<file path="config.mk">
export PLATFORM = asap7
export DESIGN_NAME = wreg_load_ctrl
export DESIGN_NICKNAME = d
export VERILOG_FILES = /design/src/rtl/wreg_load_ctrl.sv
export SDC_FILE = /design/constraint.sdc
export NUM_CORES = 1
export LEC_CHECK = 0
export BUFFER_PORTS_ARGS = -buffer_cell BUFx2_ASAP7_75t_R
export CAP_MARGIN = 10
export CORE_MARGIN = 0.75
export CORE_UTILIZATION = 60
export CORNER = WC
export CTS_CLUSTER_SIZE = 24
export DETAILED_ROUTE_END_ITERATION = 10
export PLACE_DENSITY = 0.85
export SKIP_LAST_GASP = 1
export SLEW_MARGIN = 5
export SYNTH_ARGS = -nofsm -noshare
export SYNTH_HDL_FRONTEND = slang
export SYNTH_SLANG_ARGS = --single-unit
export TNS_END_PERCENT = 30
</file>
<file path="constraint.sdc">
# times in ps, capacitances in fF
create_clock -name clk -period 1070 [get_ports clk]
set_input_delay 53.5 -clock clk [delete_from_list [all_inputs] [get_ports clk]]
set_output_delay 53.5 -clock clk [all_outputs]
set_load 5 [all_outputs]
</file>
<file path="src/rtl/wreg_load_ctrl.sv">
// rtl/wreg_load_ctrl.sv - weight register bank load sequencer
//
// Accepts a row-major serial weight stream (one INWD-bit word per beat,
// valid/ready), assembles it into a DIM_OUT x DIM_IN staging array and
// commits the whole array into the weight register with a one-cycle
// enable once the compute datapath is idle.
//
// Ports:
//   clk, rst_n   clock, asynchronous active-low reset
//   load_start   pulse: begin a load (IDLE only)
//   load_abort   pulse: cancel a load in LOAD / WAIT_COMMIT
//   w_valid/w_ready/w_data   weight word stream
//   comp_busy    compute datapath is mid-inference
//   wreg_en      weight register enable (one cycle, COMMIT)
//   wreg_in      packed [DIM_OUT-1:0][DIM_IN-1:0][INWD-1:0] staging array
//   wgt_valid    committed weights are usable
//   load_done    one-cycle pulse when the commit occurs
//   busy         controller is not in IDLE
module wreg_load_ctrl #(
    parameter int DIM_OUT = 4,
    parameter int DIM_IN  = 4,
    parameter int INWD    = 8
) (
    input  logic                            clk,
    input  logic                            rst_n,
    input  logic                            load_start,
    input  logic                            load_abort,
    input  logic                            w_valid,
    output logic                            w_ready,
    input  logic [INWD-1:0]                 w_data,
    input  logic                            comp_busy,
    output logic                            wreg_en,
    output logic [DIM_OUT*DIM_IN*INWD-1:0]  wreg_in,
    output logic                            wgt_valid,
    output logic                            load_done,
    output logic                            busy
);

    localparam int RW = (DIM_OUT > 1) ? $clog2(DIM_OUT) : 1;
    localparam int CW = (DIM_IN > 1) ? $clog2(DIM_IN) : 1;
    localparam logic [RW-1:0] ROW_LAST = RW'(DIM_OUT - 1);
    localparam logic [CW-1:0] COL_LAST = CW'(DIM_IN - 1);

    typedef enum logic [1:0] {
        IDLE        = 2'd0,
        LOAD        = 2'd1,
        WAIT_COMMIT = 2'd2,
        COMMIT      = 2'd3
    } state_t;

    state_t                                    state_q, state_d;
    logic [RW-1:0]                             row_cnt_q, row_cnt_d;
    logic [CW-1:0]                             col_cnt_q, col_cnt_d;
    logic [DIM_OUT-1:0][DIM_IN-1:0][INWD-1:0]  stage_q, stage_d;
    logic                                      wgt_valid_q, wgt_valid_d;

    logic beat;
    logic last_beat;

    assign beat      = (state_q == LOAD) && w_valid;
    assign last_beat = beat && (row_cnt_q == ROW_LAST) && (col_cnt_q == COL_LAST);

    always_comb begin
        state_d     = state_q;
        row_cnt_d   = row_cnt_q;
        col_cnt_d   = col_cnt_q;
        stage_d     = stage_q;
        wgt_valid_d = wgt_valid_q;

        // A beat is always written, even when an abort coincides with it;
        // aborted staging contents are overwritten by the next load.
        if (beat) begin
            stage_d[row_cnt_q][col_cnt_q] = w_data;
        end

        unique case (state_q)
            IDLE: begin
                if (load_start) begin
                    state_d   = LOAD;
                    row_cnt_d = '0;
                    col_cnt_d = '0;
                end
            end
            LOAD: begin
                if (load_abort) begin
                    state_d   = IDLE;
                    row_cnt_d = '0;
                    col_cnt_d = '0;
                end else if (last_beat) begin
                    state_d   = comp_busy ? WAIT_COMMIT : COMMIT;
                    row_cnt_d = '0;
                    col_cnt_d = '0;
                end else if (beat) begin
                    if (col_cnt_q == COL_LAST) begin
                        col_cnt_d = '0;
                        row_cnt_d = row_cnt_q + 1'b1;
                    end else begin
                        col_cnt_d = col_cnt_q + 1'b1;
                    end
                end
            end
            WAIT_COMMIT: begin
                if (load_abort) begin
                    state_d = IDLE;
                end else if (!comp_busy) begin
                    state_d = COMMIT;
                end
            end
            COMMIT: begin
                state_d = IDLE;
            end
            default: state_d = IDLE;
        endcase

        // Weights are invalid only while the register is being rewritten.
        if (state_q == COMMIT) begin
            wgt_valid_d = 1'b1;
        end else if (state_d == COMMIT) begin
            wgt_valid_d = 1'b0;
        end
    end

    always_ff @(posedge clk or negedge rst_n) begin
        if (!rst_n) begin
            state_q     <= IDLE;
            row_cnt_q   <= '0;
            col_cnt_q   <= '0;
            stage_q     <= '0;
            wgt_valid_q <= 1'b0;
        end else begin
            state_q     <= state_d;
            row_cnt_q   <= row_cnt_d;
            col_cnt_q   <= col_cnt_d;
            stage_q     <= stage_d;
            wgt_valid_q <= wgt_valid_d;
        end
    end

    // Decoded straight from the state flop so an async reset drops the
    // enable immediately and no partial commit can reach the register.
    assign wreg_en   = (state_q == COMMIT);
    assign load_done = (state_q == COMMIT);
    assign w_ready   = (state_q == LOAD);
    assign busy      = (state_q != IDLE);
    assign wgt_valid = wgt_valid_q;
    assign wreg_in   = stage_q;

endmodule

</file>
==> flow_metrics.py, run 1 <==
metrics = {
    "outcome": {
        "outcome": "finished, final reports clean",
    },
    "sta": {
        "tightest_slew_ps": 292.7,
        "rsz0062_at_grt": "no",
        "fin_crit_ps": 529.8,
        "fmax_mhz": 1888,
        "setup_tns_ps": 0,
        "relSlewSlack_pct": 8.534,
        "skew_ps": 7.101,
        "hold_viol": 0,
        "setup_slack_ps": 540.2,
        "fin_crit_sh_pct": 49.51,
        "setup_violations": 0,
        "finalMaxSlewViolations": 0,
    },
    "setup_path": {
        "required_ps": 1179,
        "worst_setup_path_start_kind": "flip-flop",
        "cp.arrival_ps": 639,
        "slowest_delay_ps": 139,
        "critPathCaptureType": "flip-flop",
        "crit_fanout": 36,
        "worstSetupPathType": "reg2reg",
        "worstPathCellList": "INVx1 -> AND5x1 -> BUFx2 -> NAND2x1 -> AO21x1",
        "cp_slowest_cell": "DFFASRHQNx1",
        "ff2ff_path_depth": 5,
    },
    "synth": {
        "yosysSeqAreaShare_pct": 57.26,
        "synth.cell_area_sq_um": 89.38,
        "synthSimpleGateAreaFrac_pct": 17.19,
        "synthCells": 625,
        "yosysWarnings": 1,
        "synth_compound_area_share_pct": 15.29,
        "synth_xor_area_share_pct": 0,
        "synth_comb_area_leader": "simple AND/OR/NAND/NOR gates",
        "synthAdderAreaFrac_pct": 0,
        "ys_ff_latch": 135,
        "synth.top_cell.area_share_pct": 57.26,
        "avgSynthCellArea_sq_um": 0.1430,
        "yosysTopAreaCell": "DFFASRHQNx1",
        "synthTopCellsByArea": "DFFASRHQNx1 (57%), OA21x2 (7.7%), INVx1 (6.7%)",
        "synth_cell_types": 22,
    },
    "pwr": {
        "ir_worst_vdd_mv": 1.426,
        "sw_frac_of_total_pct": 40.17,
        "p_leak_nw": 1056,
        "p_int_mw": 0.3053,
        "clkPwrFrac_pct": 22.5,
        "combPwrFrac_pct": 42.9,
        "p_per_area_nw_per_um2": 4603,
        "seqPwrFrac_pct": 34.6,
        "switchingPower_mw": 0.2057,
    },
    "grt": {
        "grt_max_degree": 82,
        "grt_usage_pct": 12.79,
        "grt_pass1_wl_um": 3087,
        "grt.overflow.total": 0,
        "grt_pass1_vias": 6073,
    },
    "detailed_routing": {
        "avgViaCountPerCell": 6.757,
        "first_pass_iters": 4,
        "drt-initial-drc-count": 235,
        "drc": 0,
        "wirelength_um": 1945,
        "wl_per_cell_um": 1.951,
        "drtAntennaViolNets": 0,
        "route.vias.total": 6737,
    },
    "clock_network": {
        "cts_max_level": 4,
        "tritoncts": "done",
        "clock-sinks": 135,
        "clk_latency_ps": 121,
        "clk_pin_slew_ps": 22,
        "clk_path_buf_depth": 2,
        "clockRootBuffer": "BUFx4",
        "cts_made_buffers": 17,
        "cts_setup_buffers": 0,
        "post_cts_resized": 0,
    },
    "floorplan": {
        "core_sq_um": 144.3,
        "die_area_sq_um": 187.8,
        "pin_count": 147,
        "start_util_pct": 61.92,
        "rows": 44,
        "die_x_um": 13.70,
        "die_h_um": 13.70,
    },
    "placed_design": {
        "place_ws_ps": 563.5,
        "port_buffers": 146,
        "dp_hpwl_um": 1316,
        "gp_congestion": 0.5890,
    },
    "hold_path": {
        "hold_path_class": "in2async",
    },
    "final_layout": {
        "area_delta_synth_final_pct": 24.47,
        "antenna_cells": 0,
        "layout_common_cells": "BUFx2 (155), INVx1 (136), DFFASRHQNx1 (135), TIEHIx1 (135), OA21x2 (67)",
        "drive_gt1_share_pct": 29.15,
        "layout_commonest_cell": "BUFx2",
        "fillers": 678,
        "num-nets-final": 910,
    },
    "job": {
        "maxCapViolations": 0,
    },
}
==> cell usage after synthesis <==
cell type / instances
AND2x2: 6
AND3x1: 64
AND5x1: 3
AO21x1: 65
AOI211x1: 1
AOI21x1: 2
BUFx2: 32
BUFx3: 3
BUFx6f: 4
DFFASRHQNx1: 135
INVx1: 136
NAND2x1: 38
NOR2x1: 11
OA211x2: 2
OA21x2: 67
OAI21x1: 3
OAI22x1: 1
OR2x2: 1
OR3x1: 44
OR4x1: 2
OR5x1: 4
TIEHIx1: 1
==> registers in the layout, indices dropped and copies added (netlist names) <==
name / cells
wreg_in: 128
col_cnt_q: 2
row_cnt_q: 2
state_q: 2
wgt_valid: 1
==> power by group through the flow <==
stage                     Sequential (mW)  Combinational [mW]  Clock, mW
after detailed placement            0.179               0.219          0
after CTS                           0.177               0.220      0.115
final                               0.177               0.220      0.115
after global routing                0.179               0.228      0.119
after global placement              0.178               0.217          0
after floorplan                     0.174               0.168          0
==> logic make-up after synthesis <==
logic type / count (synthesis)
compound gates: 141
buf+inv: 175
other cells: 1
flops: 135
simple gates: 173
==> per-stage QoR <==
step	utilization [%]	instance area [sq um]	total power [mW]	hold WS, ps	instances
after floorplan	-	95.24	0.3415	25.25	759
after global placement	73.17	105.6	0.3950	90.97	958
after detailed placement	73.17	105.6	0.3979	91.59	958
after CTS	77.07	111.2	0.5127	5.646	997
after global routing	77.07	111.2	0.5265	4.236	997
final	77.07	111.2	0.5121	5.102	997
==> worst paths after layout <==
check                         endpoint  slack (ps)         from
max                         wreg_in[6]         540   state_q[0]
min                        wreg_in[50]           5        rst_n
max reg2reg                 wreg_in[6]         540   state_q[0]
min reg2reg                wreg_in[78]         103  wreg_in[78]
max in group asynchronous  wreg_in[54]         786        rst_n
min in group clk           wreg_in[39]           8    w_data[7]
==> cell type report <==
cell class	count	area, sq um	area share (%)
Clock buffer	22	4.330	3.893
Tie cell	135	5.905	5.308
Multi-Input combinational cell	314	29.03	26.09
Clock inverter	10	0.7873	0.7077
Inverter	136	5.949	5.347
Timing Repair Buffer	157	11.50	10.34
Tap cell	88	2.566	2.307
Sequential cell	135	51.18	46.00
==> worst max-delay path: cells and delay by family, from the launching register on <==
kind                   cells  cell delay (ps)
AO/OA/AOI/OAI              1               50
buffers and inverters      2              164
flip-flops                 1              139
AND/OR/NAND/NOR            2              148
==> metal layers <==
metal	vias to the layer above	share of wire [%]	track usage (%)	wire length (um)
M7	-	0	0	0
M6	0	0	0	0
M5	0	3.0	3.628	59
M4	96	15	3.614	301
M3	668	50	25.72	976
M2	3578	31	29.98	608
M1	2395	-	-	-
==> timing repair <==
item,4_1_cts,5_1_grt
hold buffers,7,0
endpoints found under the hold margin,86,0
endpoints found under the setup margin,0,0
(Power assumes the default switching activity.)
==> run 2: changes to the inputs <==
--- a/config.mk
+++ b/config.mk
@@ -5,14 +5,15 @@
 export SDC_FILE = /design/constraint.sdc
 export NUM_CORES = 1
 export LEC_CHECK = 0
+export ABC_AREA = 1
 export BUFFER_PORTS_ARGS = -buffer_cell BUFx2_ASAP7_75t_R
 export CAP_MARGIN = 10
 export CORE_MARGIN = 0.75
-export CORE_UTILIZATION = 60
+export CORE_UTILIZATION = 50
 export CORNER = WC
 export CTS_CLUSTER_SIZE = 24
 export DETAILED_ROUTE_END_ITERATION = 10
-export PLACE_DENSITY = 0.85
+export PLACE_DENSITY = 0.76
 export SKIP_LAST_GASP = 1
 export SLEW_MARGIN = 5
 export SYNTH_ARGS = -nofsm -noshare
==> constraint.sdc (replaced) <==
# times in ps, capacitances in fF
create_clock -name clk -period 480 [get_ports clk]
set_input_delay 24 -clock clk [delete_from_list [all_inputs] [get_ports clk]]
set_output_delay 24 -clock clk [all_outputs]
set_load 5 [all_outputs]
==> run 2 against run 1 <==
  * Global-route usage is 2.5 points lower
  * Sequential power is 62% higher
  * Power is 69% higher
  * Sequential share of layout area is 2.2 points lower
  * Critical path depth is 1 higher
  * Sequential cell count stayed put
  * Highest routed layer unchanged
==> flow_metrics.py, run 2 <==
metrics = {
    "pwr": {
        "ir_worst_vdd_mv": 2.663,
        "p_total_mw": 0.8666,
        "clkPwrFrac_pct": 31.7,
        "p_leak_nw": 1276,
        "p_int_mw": 0.5504,
        "combPwrFrac_pct": 35.2,
        "switchingPower_mw": 0.3149,
        "p_per_area_nw_per_um2": 7417,
        "sw_frac_of_total_pct": 36.34,
        "seqPwrFrac_pct": 33.1,
    },
    "setup_path": {
        "worstSetupPathType": "reg2reg",
        "required_ps": 569,
        "cp.arrival_ps": 528,
        "critPathCaptureType": "flip-flop",
        "worst_setup_path_start_kind": "flip-flop",
        "crit_fanout": 16,
    },
    "sta": {
        "tightest_slew_ps": 248.9,
        "rsz0062_at_grt": "no",
        "fmax_mhz": 2274,
        "fin_crit_sh_pct": 91.63,
        "relSlewSlack_pct": 22.22,
        "setup_tns_ps": 0,
        "skew_ps": 7.725,
        "hold_viol": 0,
        "fin_crit_ps": 439.8,
        "setup_violations": 0,
        "finalMaxSlewViolations": 0,
    },
    "floorplan": {
        "core_sq_um": 177.9,
        "start_util_pct": 51.15,
        "die_h_um": 14.99,
        "pin_count": 147,
        "die_area_sq_um": 224.7,
        "rows": 49,
        "die_x_um": 14.99,
    },
    "synth": {
        "synth.cell_area_sq_um": 90.99,
        "yosysSeqAreaShare_pct": 56.24,
        "synthTopCellsByArea": "DFFASRHQNx1 (56%), NOR2x1 (8.6%), INVx1 (7.3%)",
        "synthSimpleGateAreaFrac_pct": 17.77,
        "yosysMostFrequentCell": "INVx1",
        "ys_ff_latch": 135,
        "synthAdderAreaFrac_pct": 0,
        "yosysTopAreaCell": "DFFASRHQNx1",
        "synth_common_cells": "INVx1 (152), DFFASRHQNx1 (135), NOR2x1 (89)",
        "synth_xor_area_share_pct": 0,
        "synth_comb_area_leader": "simple AND/OR/NAND/NOR gates",
        "synth.top_cell.area_share_pct": 56.24,
        "synth_cell_types": 25,
        "synth_flop_cell": "DFFASRHQNx1",
        "synthCells": 632,
        "async_flop_share_pct": 100.0,
        "synth_compound_area_share_pct": 14.65,
        "yosysWarnings": 1,
        "avgSynthCellArea_sq_um": 0.1440,
    },
    "detailed_routing": {
        "drt-initial-drc-count": 150,
        "drc": 0,
        "wl_per_cell_um": 1.740,
        "wirelength_um": 1858,
        "wl_m3_um": 889,
        "drtAntennaViolNets": 0,
        "wirelength_m2_um": 698,
        "first_pass_iters": 4,
        "route.vias.total": 6398,
        "avgViaCountPerCell": 5.991,
        "wl_m4_um": 219,
    },
    "final_layout": {
        "layout_commonest_cell": "BUFx2",
        "num-nets-final": 971,
        "area_delta_synth_final_pct": 28.39,
        "antenna_cells": 0,
        "layout_common_cells": "BUFx2 (199), INVx1 (152), DFFASRHQNx1 (135), TIEHIx1 (135), NOR2x1 (89)",
        "largest_reg_flops": 128,
        "multi_input_area_sq_um": 29.50,
        "final_area_sq_um": 116.8,
        "register_area_sq_um": 51.18,
        "drive_gt1_share_pct": 32.58,
        "fillers": 971,
    },
    "grt": {
        "grtUsagem2_pct": 24.42,
        "top_usage_layer": "M2",
        "grt.overflow.total": 0,
        "grt_usage_pct": 10.33,
        "m4_usage_pct": 4.017,
        "grt_pass1_wl_um": 2917,
        "grt_max_degree": 64,
        "use_m3_pct": 19.78,
        "grt_pass1_vias": 5707,
    },
    "clock_network": {
        "clock-sinks": 135,
        "clockRootBuffer": "BUFx4",
        "clk_pin_slew_ps": 22,
        "clk_latency_ps": 122,
        "tritoncts": "done",
        "clk_path_buf_depth": 2,
        "cts_made_buffers": 17,
        "cts_max_level": 4,
    },
    "outcome": {
        "outcome": "finished, final reports clean",
    },
    "placed_design": {
        "port_buffers": 146,
        "dp_hpwl_um": 1269,
        "place_area_sq_um": 107.8,
        "gp_congestion": 0.5507,
    },
    "hold_path": {
        "hold_path_class": "in2async",
    },
    "job": {
        "maxCapViolations": 0,
    },
}
[run 2: layer usage]
metal	vias to the layer above	share of wire (%)
M7	-	0
M2	3470	38
M5	0	2.7
M3	459	48
M1	2389	-
M4	80	12
M6	0	0
[run 2: cell type report]
class	count	share of cell area (%)
multi-input cells	311	25.25
flip-flops and latches	135	43.80
tie cells	135	5.054
clock inverters	3	0.2122
clock buffers	29	4.505
repair buffers	201	12.77
inverters	156	5.965
well taps	98	2.446
[run 2: power groups by stage]
stage | registers, mW | clock network [mW] | logic (mW)
after global routing | 0.289 | 0.286 | 0.318
final | 0.287 | 0.275 | 0.305
after global placement | 0.290 | 0 | 0.297
after CTS | 0.287 | 0.277 | 0.307
after detailed placement | 0.291 | 0 | 0.298
after floorplan | 0.289 | 0 | 0.228
[run 2: final timing paths]
kind	start	endpoint	slack [ps]	depth (start not counted)
min reg2reg	wgt_valid	wgt_valid	95	3
min in group clk	load_start	row_cnt_q[1]	10	6
max in group asynchronous	rst_n	wreg_in[91]	388	5
min	rst_n	wreg_in[79]	9	5
max reg2reg	col_cnt_q[0]	wreg_in[106]	40	6
max	col_cnt_q[0]	wreg_in[106]	40	6
[run 2: kinds of logic after synthesis]
family                 Yosys count
buffers and inverters          185
AND/OR/NAND/NOR                171
AO/OA/AOI/OAI                  140
flip-flops                     135
other                            1
[run 2: metrics by stage]
| stage | setup WS (ps) | util, % | cells | hold slack [ps] |
|---|---|---|---|---|
| global placement | 60.39 | 60.59 | 989 | 68.45 |
| finish | 40.16 | 65.67 | 1068 | 8.518 |
| detailed placement | 52.18 | 60.59 | 989 | 67.54 |
| global route | 27.04 | 65.67 | 1068 | 6.800 |
| floorplan | 57.73 | - | 766 | -4.248 |
| CTS | 41.86 | 65.67 | 1068 | 5.951 |
[run 2: worst max-delay path, cell delays in order, from the launching register on]
cell	delay (ps)
DFFASRHQNx1	132
NOR2x1	54
INVx1	62
NOR2x2	74
NOR2x1	25
AO21x1	28
BUFx2	26
[run 2: timing repair]
action | in CTS | in global routing
endpoints found under the hold margin | 101 | 0
setup buffers | 0 | 0
hold buffers | 47 | 0
endpoints found under the setup margin | 0 | 0
